<file path="src/rtl/window_watchdog_core.sv">
// Windowed watchdog engine: closed first window, open second window, fault pulse and lockout.
// Optional build macro WDT_FLT_CLR_EN: an accepted service also clears the fault counter,
// so the reset limit counts consecutive faults instead of cumulative ones.
module window_watchdog_core #(
  parameter int unsigned PRESCALE  = 1,
  parameter int unsigned RST_PULSE = 4
) (
  input  logic       CLK,
  input  logic       RST,
  input  logic [7:0] FWLEN,
  input  logic [7:0] SWLEN,
  input  logic [7:0] RST_LMT,
  input  logic       WDSRVC,
  input  logic       INIT,
  output logic       WDRST,
  output logic       SRVC_ACK,
  output logic       ENO,
  output logic [7:0] FLTCNT,
  output logic [1:0] LAST_FLT,
  output logic [2:0] STATE
);

  typedef enum logic [2:0] {
    StIdle   = 3'd0,
    StFirst  = 3'd1,
    StSecond = 3'd2,
    StFault  = 3'd3,
    StLocked = 3'd4
  } state_e;

  localparam int unsigned PsW = (PRESCALE > 1) ? $clog2(PRESCALE) : 1;
  localparam int unsigned PuW = (RST_PULSE > 1) ? $clog2(RST_PULSE) : 1;
  localparam logic [PsW-1:0] PsMax = PsW'(PRESCALE - 1);
  localparam logic [PuW-1:0] PuMax = PuW'(RST_PULSE - 1);

  state_e         state_q, state_d;
  logic [PsW-1:0] presc_q, presc_d;
  logic [7:0]     cnt_q, cnt_d;
  logic [PuW-1:0] pulse_q, pulse_d;
  logic [7:0]     fwlen_q, fwlen_d;
  logic [7:0]     swlen_q, swlen_d;
  logic [7:0]     lmt_q, lmt_d;
  logic           srvc_prev_q;
  logic           wdrst_q, wdrst_d;
  logic           ack_q, ack_d;
  logic           eno_q, eno_d;
  logic [7:0]     fltcnt_q, fltcnt_d;
  logic [1:0]     last_flt_q, last_flt_d;

  logic       srvc_evt;
  logic       tick;
  logic       expire;
  logic [7:0] cur_len;
  logic [7:0] fltcnt_inc;
  logic       enter_first, enter_second, enter_fault, advance;

  assign srvc_evt   = WDSRVC & ~srvc_prev_q;
  assign tick       = (presc_q == PsMax);
  assign cur_len    = (state_q == StSecond) ? swlen_q : fwlen_q;
  // A zero-length window expires on its first cycle regardless of the prescaler phase.
  assign expire     = (cur_len == 8'd0) ||
                      (tick && (({1'b0, cnt_q} + 9'd1) >= {1'b0, cur_len}));
  assign fltcnt_inc = (fltcnt_q == 8'hFF) ? fltcnt_q : fltcnt_q + 8'd1;

  // Next-state and registered-output computation.
  always_comb begin
    state_d      = state_q;
    presc_d      = presc_q;
    cnt_d        = cnt_q;
    pulse_d      = pulse_q;
    fwlen_d      = fwlen_q;
    swlen_d      = swlen_q;
    lmt_d        = lmt_q;
    wdrst_d      = wdrst_q;
    ack_d        = 1'b0;
    eno_d        = eno_q;
    fltcnt_d     = fltcnt_q;
    last_flt_d   = last_flt_q;
    enter_first  = 1'b0;
    enter_second = 1'b0;
    enter_fault  = 1'b0;
    advance      = 1'b0;

    unique case (state_q)
      StIdle: begin
        if (INIT) enter_first = 1'b1;
      end
      StFirst: begin
        // Service wins over expiry here: a service on the last closed cycle is still early.
        if (srvc_evt) begin
          enter_fault = 1'b1;
          last_flt_d  = 2'b01;
        end else if (expire) begin
          enter_second = 1'b1;
        end else begin
          advance = 1'b1;
        end
      end
      StSecond: begin
        if (srvc_evt) begin
          enter_first = 1'b1;
          ack_d       = 1'b1;
`ifdef WDT_FLT_CLR_EN
          fltcnt_d    = 8'd0;
`endif
        end else if (expire) begin
          enter_fault = 1'b1;
          last_flt_d  = 2'b10;
        end else begin
          advance = 1'b1;
        end
      end
      StFault: begin
        if (pulse_q == PuMax) begin
          if ((lmt_q != 8'd0) && (fltcnt_q >= lmt_q)) begin
            state_d    = StLocked;
            last_flt_d = 2'b11;
            eno_d      = 1'b1;
            wdrst_d    = 1'b1;
          end else begin
            enter_first = 1'b1;
          end
        end else begin
          pulse_d = pulse_q + 1'b1;
        end
      end
      StLocked: state_d = StLocked;
      default:  state_d = StIdle;
    endcase

    if (advance) begin
      if (tick) begin
        presc_d = '0;
        cnt_d   = cnt_q + 8'd1;
      end else begin
        presc_d = presc_q + 1'b1;
      end
    end

    // Config is sampled only when a FIRST window starts; mid-window changes wait for the next one.
    if (enter_first) begin
      state_d = StFirst;
      fwlen_d = FWLEN;
      swlen_d = SWLEN;
      lmt_d   = RST_LMT;
      presc_d = '0;
      cnt_d   = 8'd0;
      wdrst_d = 1'b0;
    end

    if (enter_second) begin
      state_d = StSecond;
      presc_d = '0;
      cnt_d   = 8'd0;
    end

    if (enter_fault) begin
      state_d  = StFault;
      fltcnt_d = fltcnt_inc;
      wdrst_d  = 1'b1;
      pulse_d  = '0;
    end
  end

  // State and output registers with synchronous reset.
  always_ff @(posedge CLK) begin
    if (RST) begin
      state_q     <= StIdle;
      presc_q     <= '0;
      cnt_q       <= 8'd0;
      pulse_q     <= '0;
      fwlen_q     <= 8'd0;
      swlen_q     <= 8'd0;
      lmt_q       <= 8'd0;
      srvc_prev_q <= 1'b0;
      wdrst_q     <= 1'b0;
      ack_q       <= 1'b0;
      eno_q       <= 1'b0;
      fltcnt_q    <= 8'd0;
      last_flt_q  <= 2'b00;
    end else begin
      state_q     <= state_d;
      presc_q     <= presc_d;
      cnt_q       <= cnt_d;
      pulse_q     <= pulse_d;
      fwlen_q     <= fwlen_d;
      swlen_q     <= swlen_d;
      lmt_q       <= lmt_d;
      srvc_prev_q <= WDSRVC;
      wdrst_q     <= wdrst_d;
      ack_q       <= ack_d;
      eno_q       <= eno_d;
      fltcnt_q    <= fltcnt_d;
      last_flt_q  <= last_flt_d;
    end
  end

  assign WDRST    = wdrst_q;
  assign SRVC_ACK = ack_q;
  assign ENO      = eno_q;
  assign FLTCNT   = fltcnt_q;
  assign LAST_FLT = last_flt_q;
  assign STATE    = state_q;

endmodule
</file>
<file path="config.mk">
export PLATFORM = asap7
export DESIGN_NAME = window_watchdog_core
export DESIGN_NICKNAME = d
export VERILOG_FILES = /design/src/rtl/window_watchdog_core.sv
export SDC_FILE = /design/constraint.sdc
export NUM_CORES = 1
export LEC_CHECK = 0
export ABC_CLOCK_PERIOD_IN_PS = 351
export BUFFER_PORTS_ARGS = -buffer_cell BUFx3_ASAP7_75t_R
export CORE_MARGIN = 1.5
export CORE_UTILIZATION = 52
export CORNER = BC
export DETAILED_ROUTE_END_ITERATION = 6
export GPL_TIMING_DRIVEN = 1
export MAX_ROUTING_LAYER = M5
export PLACE_DENSITY = 0.78
export SYNTH_ARGS = -nofsm -noshare
export SYNTH_HDL_FRONTEND = slang
export SYNTH_SLANG_ARGS = --single-unit
</file>
<file path="constraint.sdc">
# times in ps, capacitances in fF
create_clock -name CLK -period 351 [get_ports CLK]
set_clock_uncertainty 10 [all_clocks]
set_input_delay 17.55 -clock CLK [delete_from_list [all_inputs] [get_ports CLK]]
set_output_delay 17.55 -clock CLK [all_outputs]
set_load 1 [all_outputs]
</file>
==> Word level (Yosys, flattened, before mapping) <==
Index checks and enable logic that the tools add are counted.
{ "word_totals": {"register_bits": 52, "wordCells": 97, "in_bits": 28, "out_inout_bits": 16} }
{ "classes": {"add_sub_neg": 5, "n_eq_ne": 14, "order_cmp": 2, "muxes": 31, "n_reduce_logical": 24, "bitwise": 7} }
{ "op_table": {"columns": ["op", "count"], "rows": [
  ["8-bit by 1-bit adder with 8-bit output (second input constant)", 2],
  ["1-bit two-way mux", 16],
  ["2-bit two-way mux", 8],
  ["3-bit AND reduction", 4],
  ["3-bit nonzero test", 4],
  ["2-bit != test (second input constant)", 5],
  ["5-bit != test (second input constant)", 2],
  ["8-bit by 1-bit adder with 9-bit output (second input constant)", 1],
  ["9-bit by 8-bit >= comparator with 1-bit output", 1],
  ["3-bit case mux with 3 select lines", 1],
  ["8-bit == test (second input constant)", 1],
  ["8-bit >= comparator", 1],
  ["8-bit zero test", 1],
  ["8-bit two-way mux", 1],
  ["8-bit nonzero test", 1],
  ["3-bit by 2-bit == test with 1-bit output (second input constant)", 2],
  ["3-bit two-way mux", 2],
  ["1-bit inverter", 6],
  ["2-bit case mux with 3 select lines", 1],
  ["2-bit AND reduction", 3],
  ["6-bit AND reduction", 1],
  ["2-bit OR reduction", 3],
  ["3-bit OR reduction", 2],
  ["4-bit by 1-bit != test with 1-bit output (second input constant)", 1],
  ["12 further kinds", 13]
]} }

==> Longest topological paths before layout <==
Gate-level depths: netlist of run 1.
{ "logic_depth": {"ltp_word": 10, "depth_mapped": 14, "mapped_depth_nobuf": 11} }

==> Worst setup path after synthesis of run 1 <==
Ideal clock, no wire load.
{ "synth_timing": {"path_type": "reg2reg", "from": "register cnt_q[1]", "to": "register cnt_q[7]", "required_ps": 325.8, "synth_period_minus_slack_ps": 375.5, "setup_ps": 15.2, "path_slack_ps": -24.5, "arrival_time_ps": 350.3, "path_stages_with_launch": 15, "path_buffers": 3, "cell_sequence": "DFFHQNx1 BUFx6f OR5x1 OR3x2 INVx1 FAx1 INVx1 OA211x2 OA211x2 AO221x1 BUFx6f OR4x2 BUFx6f OAI21x1 AND3x2"} }
{ "synth_via": {"elab_chain_cells": 8, "word_cells_on_any_way": 13, "classes_between": "2 x add/sub; 1 x order compare; 6 x mux; 4 x reduce/logical"} }
{ "synth_rtl": {"columns": ["item", "line", "source"], "rows": [
  ["start: declaration", "38", "logic [7:0] cnt_q, cnt_d;"],
  ["start signal: assignment", "184", "cnt_q <= cnt_d;"],
  ["8-bit by 1-bit adder with 9-bit output", "62", "(tick && (({1'b0, cnt_q} + 9'd1) >= {1'b0, cur_len}));"],
  ["9-bit by 8-bit >= comparator with 1-bit output", "62", null],
  ["1-bit logical AND", "62", null],
  ["1-bit logical OR", "61", "assign expire = (cur_len == 8'd0) ||"],
  ["1-bit two-way mux (on tied branches)", "93, 106", null],
  ["1-bit two-way mux", null, null],
  ["1-bit two-way mux (on tied branches)", null, null],
  ["3-bit OR reduction (no line) or 2-bit AND reduction (tied branches)", null, null]
]} }
Parallel ways exist; a longest one is shown, timed or not.
A chain may end at the register's enable or synchronous reset.

==> Worst setup path in the final report of run 1 <==
{ "layout_timing": {"from": "register cnt_q[4]", "to": "register fltcnt_q[7], in the netlist FLTCNT[7]"} }
{ "layout_via": {"elab_chain_cells": 8} }
{ "layout_rtl": {"columns": ["item", "line", "source"], "rows": [
  ["8-bit by 1-bit adder with 9-bit output", "62", null],
  ["9-bit by 8-bit >= comparator with 1-bit output", "62", null],
  ["1-bit logical AND", "62", null],
  ["1-bit logical OR", "61", null],
  ["1-bit two-way mux", "106", "end else if (expire) begin"],
  ["1-bit two-way mux", "100", "if (srvc_evt) begin"],
  ["1-bit case mux with 2 select lines", "84", "unique case (state_q)"],
  ["2-bit AND reduction (no line)", null, null],
  ["end signal: assignment", "193", "fltcnt_q <= fltcnt_d;"],
  ["end: declaration", "47", "logic [7:0] fltcnt_q, fltcnt_d;"]
]} }
No other way between the ends.

==> results of run 1 <==
[power breakdown]
part / total, µW / internal [µW] / switching (µW) / leakage (µW)
sequential: 319 / 283 / 36.1 / 0.00833
combinational: 394 / 215 / 179 / 0.0247
clock: 107 / 27.3 / 79.6 / 0.000446
[what timing repair did]
action                                  in CTS  in global routing
endpoints found under the setup margin       0                  2
gates resized for setup                      0                  1
hold endpoints to repair                    33                  0
setup buffers                                0                  3
hold buffers                                55                  0
[cell families (layout without fill, tap and decap cells)]
logic type | count (synthesis) | count (layout) | share of synthesized area (%)
fa+ha+maj | 1 | 1 | 0.5115
xor+xnor | 8 | 8 | 3.215
compound gates | 102 | 102 | 30.07
buf+inv | 48 | 156 | 7.417
simple gates | 95 | 95 | 21.52
flops | 51 | 51 | 37.27
[state kept, by name, indices dropped and copies added (netlist names)]
signal       cells
SRVC_ACK         1
STATE            3
LAST_FLT         2
FLTCNT           8
cnt_q            8
swlen_q          8
srvc_prev_q      1
ENO              1
lmt_q            8
fwlen_q          8
WDRST            1
pulse_q          2
[worst register-to-register path: cells and delay by family, from the launching register on]
family,cells,stage delay [ps]
AND/OR/NAND/NOR,3,87
flip-flops,1,43
AO/OA/AOI/OAI,5,92
adder cells (fa/ha/maj),1,28
buffers and inverters,5,74
[final cells by class]
class                      count  share of cell area, %
multi-input combinational    206                  43.72
sequential                    51                  29.48
timing repair buffer         119                  19.26
tap                           64                  3.696
inverter                      29                  2.541
clock buffer                   5                 0.7219
clock inverter                 3                 0.5775
[per-layer routing]
| layer | share of wire [%] | vias to the layer above | GRT usage [%] | wire (µm) |
|---|---|---|---|---|
| M2 | 40 | 1726 | 16.59 | 324 |
| M5 | 3.7 | 0 | 2.068 | 30 |
| M6 | 0 | 0 | - | 0 |
| M4 | 7.2 | 29 | 2.182 | 59 |
| M7 | 0 | - | - | 0 |
| M1 | - | 1300 | - | - |
| M3 | 49 | 148 | 14.84 | 404 |
[synthesized netlist by cell type, drive strengths merged]
master	n
OR3	14
NOR2	3
AO21	14
OA21	18
AOI211	5
OA211	38
AO221	2
NOR3	1
XOR2	7
AND2	8
OR5	1
AOI21	4
OAI21	8
AO222	1
OA22	1
AO22	1
OR2	6
AND3	19
FA	1
DFFHQN	51
OA33	2
AOI22	3
OR4	5
AOI221	1
OAI22	3
AND4	1
AO32	1
AND5	1
BUF	19
XNOR2	1
INV	29
NAND2	36
[how the worst max path moves through the flow]
| stage | depth (start not counted) | from | slack [ps] | end |
|---|---|---|---|---|
| finish | 14 | cnt_q[4] | 10 | FLTCNT[7] |
| floorplan | 14 | cnt_q[0] | -17 | cnt_q[7] |
| detailed placement | 12 | cnt_q[4] | 15 | cnt_q[7] |
| CTS | 14 | cnt_q[4] | 5 | FLTCNT[7] |
| global route | 14 | cnt_q[4] | 0.6 | FLTCNT[7] |
| global placement | 12 | cnt_q[4] | 18 | cnt_q[7] |
[metrics by stage]
stage                     hold WS (ps)  instance area [µm²]  worst slack (ps)  cells  setup TNS (ps)
after floorplan                  10.51                39.92            -17.42    305          -99.84
after CTS                        2.282                50.21             4.555    474               0
after global placement           21.25                45.55             17.76    411               0
after global routing             1.302                50.49            0.6402    477               0
final                            2.837                50.49             9.731    477               0
after detailed placement         21.87                45.55             14.73    411               0
==> flow_summary_export.csv, run 1 <==
group,metric,value,unit
floorplanning,die_y,11.76,µm
final_layout,multiInputGateArea,22.07,µm²
route,wl_per_cell,1.717,µm
grt,grt_usage,9.570,%
power,powerDensity,16230,nW/µm²
cts,cts_sinks,51,
cts,clock_latency,45,ps
critical_path,required,377,ps
cts,cts_tree,"built",
cts,htree_levels,2,
final_layout,final_common_cell,"BUFx3",
critical_path,worstSetupPathType,"flop to flop",
yosys,avgSynthCellArea,0.1308,µm²
sta,drv_slew,0,
floorplanning,ios,44,
yosys,netlist_area,39.91,µm²
status,status,"finished, final reports clean",
critical_path,r2r-end,"FLTCNT[7]",
critical_path,cp.arrival,367,ps
critical_path,path_cells,"OR5x1 -> OR3x2 -> INVx2 -> FAx1 -> INVx1 -> OA211x2 -> OA211x2 -> AO221x1 -> BUFx3 -> AOI21x1 -> BUFx3 -> OR3x1 -> AOI21x1 -> BUFx2",
route,drc,0,
final_layout,post-route-util,66.80,%
grt,overflow,0,
sta,clock.fmax,2.930,GHz
floorplanning,die_area,138.3,µm²
critical_path,r2r_cells,14,
yosys,yosys-top-cells-area,"DFFHQNx1 (37%), OA211x2 (11%), NAND2x1 (7.9%)",
yosys,yosysWarnings,1,
hold_path,hold_depth,4,
critical_path,cpPeakStageDelay,43,ps
route,vias_per_cell,6.715,
route,first_iter_violations,105,
hold_path,min_path_type,"input port to flop",
final_layout,antenna_cells,0,
floorplanning,coreArea,75.58,µm²
grt,grt_pass1_vias,3012,
route,num_vias,3203,
yosys,synth_cells,305,
yosys,yosys.cell_types.count,37,
sta,slew_headroom,76.49,%
route,ant_nets,0,
hold_path,hold_end,"lmt_q[1]",
place,dpl.hpwl,567,µm
sta,fin_crit_sh,97.23,%
sta,hold_viol_final,0,
yosys,seq_area_frac_synth,37.27,%
cts,clkTransAtPathRegs,39,ps
hold_path,min_from,"RST_LMT[1]",
critical_path,cpMaxStageDelayCell,"DFFHQNx1",
final_layout,n_fill_cell,399,
grt,grt_pass1_wl,1.369,mm
power,ir_worst_vdd,0.004698,V
cts,clockBufferDepth,2,
critical_path,worst-path-buf-inv,5,
sta,rsz0062_at_grt,"false",
route,routed_wirelength,819,µm
grt,grt_max_degree,49,
critical_path,rrSetupSlack,10,ps
cts,cts_root_buf,"BUFx2",
floorplanning,rows,32,
final_layout,layout-drive-gt1-share,52.06,%
place,routabilityCongestion,0.6074,
cts,cts_made_buffers,5,
final_layout,register_area,14.89,µm²
route,dr.pass1.iters,4,
floorplanning,die_width,11.76,µm
sta,setup_viol,0,
yosys,synth-seq-cells,51,
critical_path,startpoint_type,"flop",
final_layout,area_growth_syn_to_layout,26.53,%
power,leakagePower,0.03346,µW
yosys,synth_top_cell_area_share,37.27,%
yosys,yosysTopAreaCell,"DFFHQNx1",
sta,min_period,341.3,ps
critical_path,cp-end-kind,"flop",
yosys,synth_nets,334,
floorplanning,start_util,52.80,%
power,total_power,819.7,µW
critical_path,r2r-start,"cnt_q[4]",
sta,tightest_slew,75.24,ps
critical_path,cp_max_fo,9,
run,maxCapViolCount,0,
final_layout,fin_nets,441,
place,io_buffers,43,
critical_path,cp_top_family,"compound AO/OA/AOI/OAI gates",
final_layout,layout_common_cells,"BUFx3 (62), BUFx2 (60), DFFHQNx1 (50), OA211x2 (38), NAND2x1 (36)",
Note: power is estimated with default switching activity, not from simulation.
==> inputs of run 2 (changes only) <==
==> config.mk (replaced) <==
export PLATFORM = asap7
export DESIGN_NAME = window_watchdog_core
export DESIGN_NICKNAME = d
export VERILOG_FILES = /design/src/rtl/window_watchdog_core.sv
export SDC_FILE = /design/constraint.sdc
export NUM_CORES = 1
export LEC_CHECK = 0
export ABC_CLOCK_PERIOD_IN_PS = 405
export BUFFER_PORTS_ARGS = -buffer_cell BUFx3_ASAP7_75t_R
export CORE_MARGIN = 1.5
export CORE_UTILIZATION = 62
export CORNER = BC
export DETAILED_ROUTE_END_ITERATION = 6
export GPL_TIMING_DRIVEN = 1
export HOLD_SLACK_MARGIN = 5.0
export MAX_ROUTING_LAYER = M5
export PLACE_DENSITY = 0.87
export SYNTH_ARGS = -nofsm -noshare
export SYNTH_HDL_FRONTEND = slang
export SYNTH_SLANG_ARGS = --single-unit
==> constraint.sdc (replaced) <==
# times in ps, capacitances in fF
create_clock -name CLK -period 405 [get_ports CLK]
set_clock_uncertainty 10 [all_clocks]
set_input_delay 20.25 -clock CLK [delete_from_list [all_inputs] [get_ports CLK]]
set_output_delay 20.25 -clock CLK [all_outputs]
set_load 1 [all_outputs]
==> flow_summary_export.csv, run 2 (same netlist as run 1, synthesis figures left out) <==
group,metric,value,unit
cts,cts_tree,"built",
hold_path,hold_depth,4,
route,dr.pass1.iters,4,
place,dpl.hpwl,545.8,µm
sta,fin_crit_sh,93.67,%
route,wl_m3,411,µm
critical_path,required,432,ps
grt,grt_pass1_wl,1.400,mm
hold_path,min_from,"FWLEN[4]",
route,m4_length,90,µm
sta,min_period,379.4,ps
power,powerDensity,14860,nW/µm²
critical_path,startpoint_type,"flop",
route,num_vias,3235,
final_layout,antenna_cells,0,
floorplanning,ios,44,
critical_path,r2r-end,"cnt_q[0]",
critical_path,rrSetupSlack,26,ps
cts,clockBufferDepth,2,
critical_path,worstSetupPathType,"flop to flop",
sta,slew_headroom,50.60,%
hold_path,min_path_type,"input port to flop",
final_layout,fin_cells,458,
critical_path,r2r-start,"cnt_q[2]",
cts,htree_levels,2,
grt,grt_max_degree,37,
critical_path,cp_max_fo,15,
critical_path,cp-end-kind,"flop",
sta,setup_viol,0,
final_layout,area_growth_syn_to_layout,24.12,%
sta,drv_slew,0,
floorplanning,die_area,121.5,µm²
power,ir_worst_vdd,0.004208,V
status,status,"finished, final reports clean",
route,highest_layer,"M5",
route,drc,0,
cts,cts_made_buffers,5,
cts,clock_latency,44,ps
grt,grt_pass1_vias,3038,
grt,overflow,0,
final_layout,final_common_cell,"BUFx2",
cts,postCtsSetupRepairBufs,0,
route,first_iter_violations,86,
run,maxCapViolCount,0,
place,routabilityCongestion,0.5905,
cts,clkTransAtPathRegs,36,ps
route,routed_wirelength,840,µm
final_layout,fin_nets,428,
cts,cts_sinks,51,
floorplanning,die_width,11.02,µm
floorplanning,start_util,63.77,%
floorplanning,rows,29,
sta,clock.fmax,2.636,GHz
floorplanning,die_y,11.02,µm
sta,rsz0062_at_grt,"false",
sta,tightest_slew,158.1,ps
cts,cts_root_buf,"BUFx2",
route,wl_m2,314,µm
place,io_buffers,43,
critical_path,cp.arrival,407,ps
grt,grt_usage,11.05,%
final_layout,layout_common_cells,"BUFx2 (62), DFFHQNx1 (51), BUFx3 (49), OA211x2 (38), NAND2x1 (36)",
route,wl_per_cell,1.834,µm
power,leakagePower,0.03202,µW
sta,setup_tns,0,ps
sta,hold_viol_final,0,
sta,hold_ws,6.969,ps
hold_path,hold_end,"fwlen_q[4]",
route,vias_per_cell,7.063,
critical_path,r2r_cells,11,
floorplanning,coreArea,62.58,µm²
final_layout,layout-drive-gt1-share,50.00,%
place,dp_cells,394,
route,ant_nets,0,
-- run 2: final cells by class --
cell class	instances	area, µm²
Multi-Input combinational cell	206	22.07
Sequential cell	51	14.87
Fill cell	278	13.05
Timing Repair Buffer	106	8.515
Tap cell	58	1.691
Inverter	29	1.268
Clock buffer	8	1.108
-- run 2: repair_timing --
action	in CTS	in global routing
hold endpoints to repair	33	1
hold buffers	55	1
gates resized for setup	0	0
endpoints found under the setup margin	0	0
-- run 2: power breakdown --
| group | leakage [µW] | internal [µW] | switching [µW] |
|---|---|---|---|
| sequential | 0.00829 | 245 | 32.4 |
| clock | 0.000946 | 69.9 | 63.0 |
| combinational | 0.0228 | 173 | 153 |
| total | 0.0320 | 488 | 248 |
-- run 2: worst max-delay path by stage --
| stage | start | endpoint | slack, ps | cells after the start |
|---|---|---|---|---|
| global route | cnt_q[2] | cnt_q[0] | 16 | 11 |
| global placement | cnt_q[2] | cnt_q[0] | 34 | 11 |
| detailed placement | cnt_q[2] | cnt_q[0] | 27 | 11 |
| finish | cnt_q[2] | cnt_q[0] | 26 | 11 |
| CTS | cnt_q[2] | cnt_q[0] | 28 | 11 |
| floorplan | cnt_q[1] | cnt_q[7] | 29 | 14 |
-- run 2: critical path, cell delays in order, from the launching register on --
cell,delay (ps)
DFFHQNx1,52
OR5x1,45
OR3x2,34
INVx1,14
FAx1,29
INVx1,8
OA211x2,28
OA211x2,28
AO221x1,23
OR4x2,52
XOR2x2,33
AND2x2,14
-- run 2: routing by layer --
metal | global-route usage (%) | up-vias
M7 | - | -
M5 | 2.058 | 0
M6 | - | 0
M3 | 17.25 | 238
M4 | 2.547 | 22
M1 | - | 1274
M2 | 19.30 | 1701
-- run 2: metrics by stage --
step	cell area, µm²	power, µW	utilization [%]	setup slack, ps
2_1_floorplan	39.91	563.8	-	29.47
3_3_place_gp	44.34	588.6	70.85	33.59
3_5_place_dp	44.34	592.4	70.85	26.76
4_1_cts	49.46	730.6	79.03	28.05
5_1_grt	49.53	755.2	79.15	16.31
6_report	49.53	736.1	79.15	25.65
